$ cat src/rtl/div_share_sched.sv
// rtl/div_share_sched.sv - one half-period divider time-shared among three requesters
// Define DIV_SHARE_SCHED_FIXED_PRIO_EN for fixed priority (req[0] highest); default is round-robin.
module div_share_sched #(
   parameter int W    = 8,
   parameter int HOLD = 4
) (
   input  logic         clk,
   input  logic         rst,
   input  logic [2:0]   req,
   input  logic [W-1:0] half0,
   input  logic [W-1:0] half1,
   input  logic [W-1:0] half2,
   output logic [2:0]   grant,
   output logic         busy,
   output logic [W-1:0] count_out,
   output logic         f_out,
   output logic         done,
   output logic         abort
);

   typedef enum logic [1:0] {S_IDLE, S_RUN, S_END} state_t;

   localparam logic [7:0] TOG_LAST = 8'(HOLD - 1);

   state_t         state_q, state_d;
   logic [2:0]     grant_q, grant_d;
   logic           busy_q, busy_d;
   logic [W-1:0]   count_q, count_d;
   logic           f_q, f_d;
   logic           done_q, done_d;
   logic           abort_q, abort_d;
   logic [W-1:0]   half_sel_q, half_sel_d;
   logic [7:0]     tog_q, tog_d;
   logic           go_end;
   logic [1:0]     win_idx;
   logic [W-1:0]   win_half;
`ifndef DIV_SHARE_SCHED_FIXED_PRIO_EN
   logic [1:0]     last_q, last_d;
   logic [1:0]     c0, c1, c2;
`endif

   always_comb begin
`ifdef DIV_SHARE_SCHED_FIXED_PRIO_EN
      if (req[0])      win_idx = 2'd0;
      else if (req[1]) win_idx = 2'd1;
      else             win_idx = 2'd2;
`else
      // Candidates in search order, starting just after the last winner.
      c0 = (last_q == 2'd2) ? 2'd0 : last_q + 2'd1;
      c1 = (c0 == 2'd2) ? 2'd0 : c0 + 2'd1;
      c2 = (c1 == 2'd2) ? 2'd0 : c1 + 2'd1;
      win_idx = c2;
      if (req[c1]) win_idx = c1;
      if (req[c0]) win_idx = c0;
`endif
      case (win_idx)
         2'd0:    win_half = half0;
         2'd1:    win_half = half1;
         default: win_half = half2;
      endcase
      if (win_half == '0) win_half = W'(1);
   end

   always_comb begin
      state_d    = state_q;
      grant_d    = grant_q;
      busy_d     = busy_q;
      count_d    = count_q;
      f_d        = f_q;
      done_d     = 1'b0;
      abort_d    = 1'b0;
      half_sel_d = half_sel_q;
      tog_d      = tog_q;
      go_end     = 1'b0;
`ifndef DIV_SHARE_SCHED_FIXED_PRIO_EN
      last_d     = last_q;
`endif
      case (state_q)
         S_IDLE: begin
            if (req != 3'b000) begin
               grant_d    = 3'b001 << win_idx;
               half_sel_d = win_half;
               count_d    = win_half;
               f_d        = 1'b0;
               tog_d      = 8'd0;
               busy_d     = 1'b1;
               state_d    = S_RUN;
`ifndef DIV_SHARE_SCHED_FIXED_PRIO_EN
               last_d     = win_idx;
`endif
            end
         end
         S_RUN: begin
            // A request drop outranks a toggle on the same edge.
            if ((req & grant_q) == 3'b000) begin
               go_end  = 1'b1;
               abort_d = 1'b1;
            end else if (count_q == W'(1)) begin
               count_d = half_sel_q;
               f_d     = ~f_q;
               tog_d   = tog_q + 8'd1;
               if (tog_q == TOG_LAST) begin
                  go_end = 1'b1;
                  done_d = 1'b1;
               end
            end else begin
               count_d = count_q - W'(1);
            end
         end
         S_END:   state_d = S_IDLE;
         default: state_d = S_IDLE;
      endcase
      if (go_end) begin
         state_d = S_END;
         grant_d = 3'b000;
         busy_d  = 1'b0;
         count_d = '0;
         f_d     = 1'b0;
      end
   end

   always_ff @(posedge clk) begin
      if (rst) begin
         state_q    <= S_IDLE;
         grant_q    <= 3'b000;
         busy_q     <= 1'b0;
         count_q    <= '0;
         f_q        <= 1'b0;
         done_q     <= 1'b0;
         abort_q    <= 1'b0;
         half_sel_q <= '0;
         tog_q      <= 8'd0;
`ifndef DIV_SHARE_SCHED_FIXED_PRIO_EN
         last_q     <= 2'd2;
`endif
      end else begin
         state_q    <= state_d;
         grant_q    <= grant_d;
         busy_q     <= busy_d;
         count_q    <= count_d;
         f_q        <= f_d;
         done_q     <= done_d;
         abort_q    <= abort_d;
         half_sel_q <= half_sel_d;
         tog_q      <= tog_d;
`ifndef DIV_SHARE_SCHED_FIXED_PRIO_EN
         last_q     <= last_d;
`endif
      end
   end

   assign grant     = grant_q;
   assign busy      = busy_q;
   assign count_out = count_q;
   assign f_out     = f_q;
   assign done      = done_q;
   assign abort     = abort_q;

endmodule
$ cat config.mk
export PLATFORM = asap7
export DESIGN_NAME = div_share_sched
export DESIGN_NICKNAME = d
export VERILOG_FILES = /design/src/rtl/div_share_sched.sv
export SDC_FILE = /design/constraint.sdc
export NUM_CORES = 1
export LEC_CHECK = 0
export BUFFER_PORTS_ARGS = -buffer_cell BUFx2_ASAP7_75t_R
export CAP_MARGIN = 20
export CORE_MARGIN = 2
export CORE_UTILIZATION = 50
export CORNER = BC
export CTS_BUF_LIST = BUFx8_ASAP7_75t_R
export DETAILED_ROUTE_END_ITERATION = 16
export MAX_ROUTING_LAYER = M5
export PLACE_DENSITY = 0.78
export SYNTH_ARGS = -nofsm -noshare
export SYNTH_HDL_FRONTEND = slang
export SYNTH_SLANG_ARGS = --single-unit
$ cat constraint.sdc
# times in ps, capacitances in fF
create_clock -name clk -period 240 [get_ports clk]
set_input_delay 36 -clock clk [delete_from_list [all_inputs] [get_ports clk]]
set_output_delay 36 -clock clk [all_outputs]
set_load 2 [all_outputs]
-- Word-level counts from Yosys, hierarchy flattened
Index checks and enable logic that the tools add are counted.
- $add $sub $neg: 5
- $lt $le $gt $ge: 2
- equality and inequality tests: 12
- shifts and indexed selects: 1
- mux-type cells: 31
- bitwise gates (word level): 3
- reductions and logical operators: 14
- operators with widths (operator ; number):
    $mux 8 ; 7
    $pmux 8 s2 ; 3
    $mux 2 ; 7
    $mux 1 ; 10
    $add 8x1->8 const B ; 1
    $eq 8x1->1 const B ; 1
    $eq 8x2->1 const B ; 1
    $logic_not 8->1 ; 1
    $ne 2x2->1 const B ; 4
    $sub 8x1->8 const B ; 1
    $add 2x1->2 const B ; 3
    $eq 2x2->1 const B ; 3
    $lt 2x3->1 const B ; 2
    $reduce_and 2->1 ; 3
    $bmux 1 s2 ; 2
    $eq 2x1->1 const B ; 2
    $logic_not 2->1 ; 2
    $pmux 2 s2 ; 1
    $reduce_and 4->1 ; 1
    $reduce_or 2->1 ; 2
    $and 3x3->3 ; 1
    $logic_not 3->1 ; 1
    $ne 3x3->1 const B ; 1
    $reduce_and 3->1 ; 1
    6 further kinds ; 7
- bits in registers: 35
- output and inout bits: 15
- logic and storage cells: 79

-- Logic depth before layout (Yosys ltp)
Gate-level depths: netlist of the first run.
- depth in word-level cells: 14
- gate-level depth with buffers: 8
- mapped depth without buffers: 6

-- Least setup slack after synthesis of the first run
No wires, ideal clock.
- path kind: flip-flop to flip-flop
- start point: reg last_q[1]
- end point: reg count_q[0] (netlist: count_out[0])
- setup time: 15.2 ps
- arrival time: 185.5 ps
- required time: 224.8 ps
- setup slack: 39.3 ps
- cell stages (with the launch flop): 9
- path buffers: 2
- cells stage by stage: DFFHQNx1 > BUFx6f > OAI21x1 > AO32x1 > BUFx6f > AOI22x1 > AND4x1 > AND5x2 > OA211x2
- word-level cells in the longest chain between the ends: 14
- elaborated cells between the ends (all ways): 22
- classes of those cells: add/sub (3); eq/ne (4); mux (13); reduce/logical (2)
- RTL lines (what ; line ; text):
    start: declaration ; 38 ; logic [1:0] last_q, last_d;
    start signal: assignment ; 147 ; last_q <= last_d;
    $add 2x1->2 / $eq 2x2->1 (equally long branches) ; 49 ; c0 = (last_q == 2'd2) ? 2'd0 : last_q + 2'd1;
    $mux 2 (*) ; 49 ;
    $add 2x1->2 / $eq 2x2->1 (equally long branches) ; 50 ; c1 = (c0 == 2'd2) ? 2'd0 : c0 + 2'd1;
    $mux 2 ; 50 ;
    $add 2x1->2 (tied with other cells) ; 51 ; c2 = (c1 == 2'd2) ? 2'd0 : c1 + 2'd1;
    $mux 2 / $mux 1 (equally long branches) ; 51, 53 ;
    $mux 2 ; 53 ; if (req[c1]) win_idx = c1;
    $mux 2 (*) ; 54 ; if (req[c0]) win_idx = c0;
    $eq 2x1->1 / $logic_not 2->1 (equally long branches) ; 56 ; case (win_idx)
    $pmux 8 s2 (*) ; 56 ;
    $logic_not 8->1 ; 61 ; if (win_half == '0) win_half = W'(1);
    $mux 8 (*) ; 61 ;
    $mux 8 (*) ; 80 ; if (req != 3'b000) begin
    $pmux 8 s2 (*) ; 78 ; case (state_q)
    end signal: assignment ; 140 ; count_q <= count_d;
    end: declaration ; 28 ; logic [W-1:0] count_q, count_d;
Every way passes the cells marked *; elsewhere a longest branch is shown, timed or not. The select of a mux whose other input is x is not followed.
A chain may end at the register's enable or synchronous reset.

-- Final worst setup path of the first run
- start point: reg last_q[1]
- end point: reg half_sel_q[0]
- word-level cells in the longest chain between the ends: 12
- elaborated cells between the ends (all ways): 20
- classes of those cells: add/sub (3); eq/ne (4); mux (11); reduce/logical (2)
- RTL lines (what ; line ; text):
    $add 2x1->2 / $eq 2x2->1 (equally long branches) ; 49 ;
    $mux 2 (*) ; 49 ;
    $add 2x1->2 / $eq 2x2->1 (equally long branches) ; 50 ;
    $mux 2 ; 50 ;
    $add 2x1->2 (tied with other cells) ; 51 ;
    $mux 2 / $mux 1 (equally long branches) ; 51, 53 ;
    $mux 2 ; 53 ;
    $mux 2 (*) ; 54 ;
    $eq 2x1->1 / $logic_not 2->1 (equally long branches) ; 56 ;
    $pmux 8 s2 (*) ; 56 ;
    $logic_not 8->1 ; 61 ;
    $mux 8 (*) ; 61 ;
    end signal: assignment ; 144 ; half_sel_q <= half_sel_d;
    end: declaration ; 32 ; logic [W-1:0] half_sel_q, half_sel_d;
Marks and branches as above.

==> flow_metrics.py, run 1 <==
metrics = {
    "global_route": {
        "grt_pass1_vias": 2197,
        "grt_use_total": 0.0754,
        "grt_max_degree": 20,
        "grt_pass1_wl_um": 1050,
        "grt-ovfl-total": 0,
    },
    "clocking": {
        "cts.htree.levels": 2,
        "cts_root_buf": "BUFx8",
        "cts_hold_buf": 0,
        "clk_pin_slew_ps": 12,
        "cts_setup_buffers": 0,
        "cts_buffers": 5,
        "cts_tree": "built",
        "cts_resized": 0,
        "clock_latency_ps": 36,
        "clkSinkCount": 35,
        "clk_path_buf_depth": 2,
    },
    "detailed_routing": {
        "drt-total-wl_um": 668,
        "ant_nets": 0,
        "vias_per_cell": 6.86,
        "remaining_drc_errors": 0,
        "wl_per_cell_um": 1.90,
        "dr.first_iter.drc_count": 59,
        "dr.pass1.iters": 4,
        "vias": 2408,
    },
    "sta": {
        "period_needed_ps": 225,
        "finalMaxSlewViolations": 0,
        "finalHoldViolations": 0,
        "finalSetupViolCount": 0,
        "slew_headroom": 0.778,
        "clock_skew_ps": 1.60,
        "clock.fmax_ghz": 4.45,
        "worst_pin_slew_ps": 71.1,
        "setup_tns_ps": 0,
        "rsz0062_at_grt": "false",
        "timing.final.crit_share": 0.937,
        "layout_setup_ws_ps": 15.2,
    },
    "flow_run": {
        "max_cap_viol_count": 0,
    },
    "synth": {
        "synth_compound_area_frac": 0.277,
        "yosys_register_bits": 35,
        "synth_area_leader_cell": "DFFHQNx1",
        "ys_types": 39,
        "synthXorXnorAreaFrac": 0.0213,
        "synth_comb_area_leader": "simple AND/OR/NAND/NOR gates",
        "synthesis.area_um2": 31.5,
        "synthCells": 252,
        "synthAdderAreaFrac": 0,
        "syn-mean-instance-area_um2": 0.125,
        "synth.area.top_cells": "DFFHQNx1 32%, NAND2x1 6.4%, OA211x2 6.3%",
        "synthDominantCellAreaShare": 0.324,
        "yosys_warnings": 1,
        "synth_seq_area_share": 0.324,
        "synth-simple-area-share": 0.278,
        "synth_nets": 281,
    },
    "setup_path": {
        "cp_slowest_cell": "DFFHQNx1",
        "critPathKind": "reg -> reg",
        "critPathMaxStageDelay_ps": 57,
        "crit_required_ps": 268,
        "start_kind": "flip-flop",
        "path_delay_family": "compound AO/OA/AOI/OAI gates",
        "path_max_fanout": 9,
        "critPathLaunch": "last_q[1]$_SDFFE_PP1P_",
        "end_kind": "flip-flop",
        "cp.arrival_ps": 253,
        "regToRegStartpoint": "last_q[1]$_SDFFE_PP1P_",
        "crit_buf_inv": 0,
        "crit_chain": "NOR2x1 -> AO32x1 -> AOI22x1 -> AND4x1 -> AND5x2 -> OA211x2",
    },
    "final_layout": {
        "design_area_um2": 36.3,
        "syn_to_final_growth_pct": 15.1,
        "drive_above_1_share": 0.397,
        "nets": 323,
        "antenna_cells": 0,
        "fillers": 330,
    },
    "die": {
        "die_x_um": 11.9,
        "die_h_um": 11.9,
        "fp-row-count": 28,
        "num_io_pins": 44,
        "start_util": 0.529,
        "core_um2": 59.6,
        "dieArea_um2": 143,
    },
    "placed_design": {
        "place.port_buffers": 43,
        "pre_cts_ws_ps": 11.8,
        "place_area_um2": 35.3,
        "gp_congestion": 0.638,
        "dpl.hpwl_um": 522,
    },
    "power_and_ir_drop": {
        "p_leak_nw": 22.0,
        "power_density_nw_per_um2": 34500,
        "peakVddDrop_v": 0.00771,
    },
    "hold_path": {
        "hp-class": "in -> reg",
        "min_from": "rst",
    },
    "run_status": {
        "status": "complete, no violations",
    },
}
[metal layers]
| metal | vias up | track usage | wire length (um) |
|---|---|---|---|
| M7 | - | - | 0 |
| M6 | 0 | - | 0 |
| M5 | 0 | 0.0252 | 29 |
| M4 | 17 | 0.0303 | 86 |
| M3 | 158 | 0.0981 | 293 |
| M2 | 1270 | 0.132 | 259 |
| M1 | 963 | - | - |
[logic make-up after synthesis]
logic type	count (synthesis)
xor+xnor	4
simple gates	90
compound gates	73
buf+inv	50
flops	35
[synth_stat cells, drive strengths merged]
cell / number
DFFHQN: 35
NOR2: 8
AO222: 1
OR4: 2
OAI21: 2
AOI221: 1
AO21: 9
AOI22: 4
OR5: 2
AND4: 5
NAND2: 23
NAND3: 1
AO221: 1
INV: 36
OA21: 15
AO32: 2
AOI211: 6
AO22: 4
AND5: 4
AND2: 9
OA211: 17
BUF: 14
AOI21: 11
OR3: 18
OR2: 7
XOR2: 3
AND3: 11
XNOR2: 1
[worst register-to-register path, stage by stage, from the launching register on]
cell and delay [ps]:
DFFHQNx1 57, NOR2x1 15, AO32x1 44, AOI22x1 24
AND4x1 26, AND5x2 30, OA211x2 20
[final timing paths]
kind / to / slack [ps] / depth (start not counted)
hold reg to reg: half_sel_q[1]$_SDFFE_PP0P_ / 42 / 1
setup reg to reg: half_sel_q[0]$_SDFFE_PP0P_ / 15 / 6
setup / recovery: half_sel_q[0]$_SDFFE_PP0P_ / 15 / 6
hold / removal: tog_q[3]$_SDFFE_PP0P_ / 19 / 2
[flip-flops by register name, summed over array words and instances (netlist names)]
register and count:
state_q 2, count_out 8, f_out 1, last_q 2, half_sel_q 8, done 1, abort 1, tog_q 8
grant 3, busy 1
[cell type report]
cell class / instances / area [um2] / share of cell area
multi-input cells: 167 / 18.2 / 0.500
flip-flops and latches: 35 / 10.2 / 0.281
repair buffers: 49 / 3.66 / 0.101
well taps: 56 / 1.63 / 0.0450
inverters: 36 / 1.60 / 0.0442
clock buffers: 5 / 0.875 / 0.0241
clock inverters: 3 / 0.146 / 0.00402
[through the flow]
step                utilization  instances  hold slack (ps)  total power [mW]
floorplan                     -        252             38.7             0.988
global placement          0.591        343             41.4              1.07
detailed placement        0.591        343             41.6              1.08
CTS                       0.609        351             19.0              1.25
global route              0.609        351             19.1              1.29
finish                    0.609        351             19.2              1.25
[where the power goes]
group / leakage [nW] / internal (mW) / total (mW) / switching, mW
Combinational: 15.5 / 0.325 / 0.672 / 0.347
Sequential: 5.66 / 0.335 / 0.402 / 0.0670
Clock: 0.826 / 0.0975 / 0.177 / 0.0792
[layout by cell type (no fill, tap or decap), types with 3 or more instances in the layout]
cell	n
OA211x2	17
AOI211x1	6
OR3x4	4
NAND2x1	23
AOI21x1	11
DFFHQNx1	35
BUFx8	5
OR3x1	12
INVx2	3
BUFx2	43
OR2x2	6
AND4x1	5
AO21x1	9
OA21x2	15
AND5x1	3
NOR2x1	8
INVx1	36
AOI22x1	4
AO22x1	4
BUFx3	6
AND3x1	9
AND2x2	8
Note: power is estimated with default switching activity, not from simulation.
==> inputs of run 2 (changes only) <==
--- a/config.mk
+++ b/config.mk
@@ -8,12 +8,12 @@
 export BUFFER_PORTS_ARGS = -buffer_cell BUFx2_ASAP7_75t_R
 export CAP_MARGIN = 20
 export CORE_MARGIN = 2
-export CORE_UTILIZATION = 50
+export CORE_UTILIZATION = 40
 export CORNER = BC
 export CTS_BUF_LIST = BUFx8_ASAP7_75t_R
 export DETAILED_ROUTE_END_ITERATION = 16
 export MAX_ROUTING_LAYER = M5
-export PLACE_DENSITY = 0.78
+export PLACE_DENSITY = 0.66
 export SYNTH_ARGS = -nofsm -noshare
 export SYNTH_HDL_FRONTEND = slang
 export SYNTH_SLANG_ARGS = --single-unit
==> flow_metrics.py, run 2 (synthesis gave the netlist of run 1 again) <==
metrics = {
    "run_status": {
        "status": "complete, no violations",
    },
    "power_and_ir_drop": {
        "netSwitchingPower_mw": 0.498,
        "power_frac_seq": 0.310,
        "swShare": 0.392,
        "peakVddDrop_v": 0.00767,
        "p_leak_nw": 22.4,
        "pwr-share-clk": 0.144,
        "power_density_nw_per_um2": 34500,
        "p_int_mw": 0.771,
        "combinationalPowerShare": 0.546,
    },
    "sta": {
        "fin_hold_ws_ps": 19.1,
        "slew_headroom": 0.751,
        "rsz0062_at_grt": "false",
        "period_needed_ps": 228,
        "finalHoldViolations": 0,
        "clock.fmax_ghz": 4.38,
        "finalSetupViolCount": 0,
        "timing.final.crit_share": 0.950,
        "setup_tns_ps": 0,
        "clock_skew_ps": 2.51,
        "finalMaxSlewViolations": 0,
        "worst_pin_slew_ps": 79.8,
    },
    "clocking": {
        "cts_tree": "built",
        "cts_setup_buffers": 0,
        "cts_hold_buf": 0,
        "cts.htree.levels": 2,
        "clkSinkCount": 35,
        "cts_root_buf": "BUFx8",
        "cts_buffers": 5,
        "clk_pin_slew_ps": 14,
        "clock_latency_ps": 37,
        "cts_resized": 0,
        "clk_path_buf_depth": 2,
    },
    "die": {
        "core_um2": 76.0,
        "start_util": 0.414,
        "fp-row-count": 32,
        "die_h_um": 12.9,
        "num_io_pins": 44,
        "die_x_um": 12.9,
        "dieArea_um2": 166,
    },
    "placed_design": {
        "place.port_buffers": 43,
        "place_area_um2": 35.8,
        "dpl.hpwl_um": 537,
        "gp_congestion": 0.600,
    },
    "setup_path": {
        "start_kind": "flip-flop",
        "end_kind": "flip-flop",
        "critPathKind": "reg -> reg",
        "path_max_fanout": 9,
        "reg2reg_depth": 6,
        "crit_chain": "NOR2x1 -> AO32x1 -> AOI22x1 -> AND4x1 -> AND5x2 -> OA211x2",
        "cp.arrival_ps": 257,
        "cp_slowest_cell": "DFFHQNx1",
        "crit_required_ps": 268,
        "critPathMaxStageDelay_ps": 58,
    },
    "detailed_routing": {
        "remaining_drc_errors": 0,
        "dr.first_iter.drc_count": 58,
        "wl_per_cell_um": 1.86,
        "vias": 2364,
        "ant_nets": 0,
        "dr.pass1.iters": 4,
        "drt-total-wl_um": 675,
        "vias_per_cell": 6.53,
    },
    "final_layout": {
        "seq_area_um2": 10.2,
        "final_util": 0.484,
        "drive_above_1_share": 0.406,
        "final_cell_mix": "43 x BUFx2, 35 x INVx1, 35 x DFFHQNx1",
        "final_common_cell": "BUFx2",
        "fillers": 421,
        "syn_to_final_growth_pct": 16.8,
        "nets": 326,
        "design_area_um2": 36.8,
        "antenna_cells": 0,
        "multi_input_area_um2": 18.2,
    },
    "global_route": {
        "grt_pass1_wl_um": 1060,
        "grt_max_degree": 20,
        "grt_pass1_vias": 2175,
        "grt_use_total": 0.0641,
        "grt-ovfl-total": 0,
    },
    "flow_run": {
        "max_cap_viol_count": 0,
    },
    "hold_path": {
        "min_path_cells": 2,
        "hp-class": "in -> reg",
    },
}
-- run 2: per-layer routing --
layer	vias up	wire length, um	part of all wire	GRT usage
M3	129	292	0.43	0.0871
M7	-	0	0	-
M4	19	81	0.12	0.0284
M1	968	-	-	-
M6	0	0	0	-
M5	0	26	0.039	0.0185
M2	1248	274	0.41	0.109
-- run 2: worst max-delay path: cells and delay by family, from the launching register on --
kind / cells / cell delay (ps)
compound gates: 3 / 88
flops: 1 / 58
simple gates: 3 / 72
-- run 2: path summary, 6_finish.rpt --
path | start | to | slack (ps)
worst max-delay path | last_q[1]$_SDFFE_PP1P_ | half_sel_q[0]$_SDFFE_PP0P_ | 12
worst min-delay path | rst | tog_q[3]$_SDFFE_PP0P_ | 19
worst max register to register | last_q[1]$_SDFFE_PP1P_ | half_sel_q[0]$_SDFFE_PP0P_ | 12
worst min register to register | half_sel_q[1]$_SDFFE_PP0P_ | half_sel_q[1]$_SDFFE_PP0P_ | 43
-- run 2: final cells by class --
type | instances | area share
clock buffer | 5 | 0.0238
sequential | 35 | 0.277
tap | 64 | 0.0507
inverter | 36 | 0.0436
timing repair buffer | 52 | 0.107
multi-input combinational | 167 | 0.493
clock inverter | 3 | 0.00515
-- run 2: stage by stage --
step / total power [mW] / worst slack (ps) / instances
after floorplan: 0.988 / 39.3 / 252
after global placement: 1.09 / 16.7 / 354
after detailed placement: 1.09 / 9.90 / 354
after CTS: 1.27 / 13.8 / 362
after global routing: 1.31 / 7.95 / 362
final: 1.27 / 11.9 / 362
-- run 2: power groups by stage --
| stage | Sequential (mW) | Combinational, mW | Clock [mW] |
|---|---|---|---|
| final | 0.393 | 0.693 | 0.183 |
| after global routing | 0.397 | 0.725 | 0.190 |
| after CTS | 0.394 | 0.696 | 0.183 |
| after detailed placement | 0.401 | 0.693 | 0 |
| after global placement | 0.400 | 0.694 | 0 |
| after floorplan | 0.399 | 0.589 | 0 |
==> inputs of run 3 (changes only) <==
--- a/config.mk
+++ b/config.mk
@@ -6,14 +6,13 @@
 export NUM_CORES = 1
 export LEC_CHECK = 0
 export BUFFER_PORTS_ARGS = -buffer_cell BUFx2_ASAP7_75t_R
-export CAP_MARGIN = 20
 export CORE_MARGIN = 2
 export CORE_UTILIZATION = 40
 export CORNER = BC
 export CTS_BUF_LIST = BUFx8_ASAP7_75t_R
 export DETAILED_ROUTE_END_ITERATION = 16
 export MAX_ROUTING_LAYER = M5
-export PLACE_DENSITY = 0.66
+export PLACE_DENSITY = 0.7
 export SYNTH_ARGS = -nofsm -noshare
 export SYNTH_HDL_FRONTEND = slang
 export SYNTH_SLANG_ARGS = --single-unit
==> flow_metrics.py, run 3 (synthesis gave the netlist of run 1 again) <==
metrics = {
    "run_status": {
        "status": "complete, no violations",
    },
    "power_and_ir_drop": {
        "power_density_nw_per_um2": 34600,
        "p_leak_nw": 22.3,
        "peakVddDrop_v": 0.00613,
    },
    "placed_design": {
        "gp_congestion": 0.610,
        "dp.cells": 351,
        "place.port_buffers": 43,
        "pre_cts_ws_ps": 11.7,
        "dpl.hpwl_um": 535,
    },
    "die": {
        "core_um2": 76.0,
        "num_io_pins": 44,
        "dieArea_um2": 166,
        "die_x_um": 12.9,
        "start_util": 0.414,
        "fp-row-count": 32,
        "die_h_um": 12.9,
    },
    "clocking": {
        "cts_resized": 0,
        "cts_hold_buf": 0,
        "cts_setup_buffers": 0,
        "clkSinkCount": 35,
        "clk_pin_slew_ps": 12,
        "cts_buffers": 5,
        "cts_root_buf": "BUFx8",
        "cts.htree.levels": 2,
        "clk_path_buf_depth": 2,
        "cts_tree": "built",
        "clock_latency_ps": 36,
    },
    "sta": {
        "worst_pin_slew_ps": 73.4,
        "setup_tns_ps": 0,
        "finalMaxSlewViolations": 0,
        "clock.fmax_ghz": 4.50,
        "period_needed_ps": 222,
        "timing.final.crit_share": 0.926,
        "layout_setup_ws_ps": 17.8,
        "fin_hold_ws_ps": 19.3,
        "finalSetupViolCount": 0,
        "slew_headroom": 0.771,
        "rsz0062_at_grt": "false",
        "clock_skew_ps": 1.53,
        "finalHoldViolations": 0,
    },
    "setup_path": {
        "regToRegStartpoint": "last_q[1]$_SDFFE_PP1P_",
        "path_max_fanout": 9,
        "crit_chain": "NOR2x1 -> AO32x1 -> AOI22x1 -> AND4x1 -> AND5x2 -> OA211x2",
        "critPathLaunch": "last_q[1]$_SDFFE_PP1P_",
        "end_kind": "flip-flop",
        "start_kind": "flip-flop",
        "cp_slowest_cell": "DFFHQNx1",
        "critPathMaxStageDelay_ps": 57,
        "cp.arrival_ps": 251,
        "critPathKind": "reg -> reg",
        "crit_required_ps": 269,
        "path_delay_family": "compound AO/OA/AOI/OAI gates",
        "crit_buf_inv": 0,
    },
    "global_route": {
        "use_m2": 0.109,
        "top_usage_layer": "M2",
        "grt_util_m3": 0.0902,
        "m4_usage": 0.0276,
        "grt_use_total": 0.0651,
        "grt_pass1_vias": 2165,
        "grt-ovfl-total": 0,
        "grt_pass1_wl_um": 1070,
        "grt_max_degree": 20,
    },
    "final_layout": {
        "final_cells": 359,
        "antenna_cells": 0,
        "final_common_cell": "BUFx2",
        "fillers": 409,
        "syn_to_final_growth_pct": 16.6,
        "nets": 323,
        "drive_above_1_share": 0.403,
        "final_cell_mix": "43 x BUFx2, 35 x DFFHQNx1, 34 x INVx1",
    },
    "detailed_routing": {
        "wl_per_cell_um": 1.87,
        "drt-total-wl_um": 670,
        "m3_length_um": 297,
        "dr.pass1.iters": 3,
        "wl_m2_um": 269,
        "ant_nets": 0,
        "remaining_drc_errors": 0,
        "wl_m4_um": 76,
        "dr.first_iter.drc_count": 82,
        "vias": 2338,
        "vias_per_cell": 6.51,
    },
    "hold_path": {
        "hp-class": "in -> reg",
        "min_from": "rst",
    },
    "flow_run": {
        "max_cap_viol_count": 0,
    },
}
==> run 3: cell types whose count changed in the layout (fill, tap and decap cells not counted) <==
cell,previous run,this run
BUFx3,9,5
INVx4,1,0
BUFx6f,0,1
INVx3,0,1
BUFx8,5,6
INVx1,35,34
==> run 3: worst paths after layout <==
check,slack (ps),to,cells after the start
worst min-delay path,19,tog_q[3]$_SDFFE_PP0P_,2
worst min register to register,43,half_sel_q[1]$_SDFFE_PP0P_,1
worst max-delay path,18,half_sel_q[0]$_SDFFE_PP0P_,6
worst max register to register,18,half_sel_q[0]$_SDFFE_PP0P_,6
==> run 3: where the power goes <==
part | internal [mW] | leakage (nW) | switching (mW) | total (mW)
combinational | 0.328 | 15.6 | 0.344 | 0.672
clock | 0.116 | 0.995 | 0.0824 | 0.199
sequential | 0.335 | 5.66 | 0.0664 | 0.402
==> run 3: stage by stage <==
| step | area [um2] | utilization | power, mW |
|---|---|---|---|
| final | 36.7 | 0.483 | 1.27 |
| after global routing | 36.7 | 0.483 | 1.32 |
| after CTS | 36.7 | 0.483 | 1.28 |
| after detailed placement | 35.5 | 0.467 | 1.08 |
| after global placement | 35.5 | 0.467 | 1.08 |
| after floorplan | 31.5 | - | 0.988 |
==> run 3: layout make-up <==
type,instances,area [um2],share of cell area
flip-flops and latches,35,10.2,0.278
well taps,64,1.87,0.0508
repair buffers,49,3.72,0.101
multi-input cells,167,18.2,0.494
clock buffers,6,1.05,0.0286
inverters,36,1.60,0.0437
clock inverters,2,0.131,0.00357
==> run 3: per-layer routing <==
layer | share of wire | vias to the layer above
M7 | 0 | -
M6 | 0 | 0
M5 | 0.039 | 0
M4 | 0.11 | 22
M3 | 0.44 | 110
M2 | 0.40 | 1243
M1 | - | 963
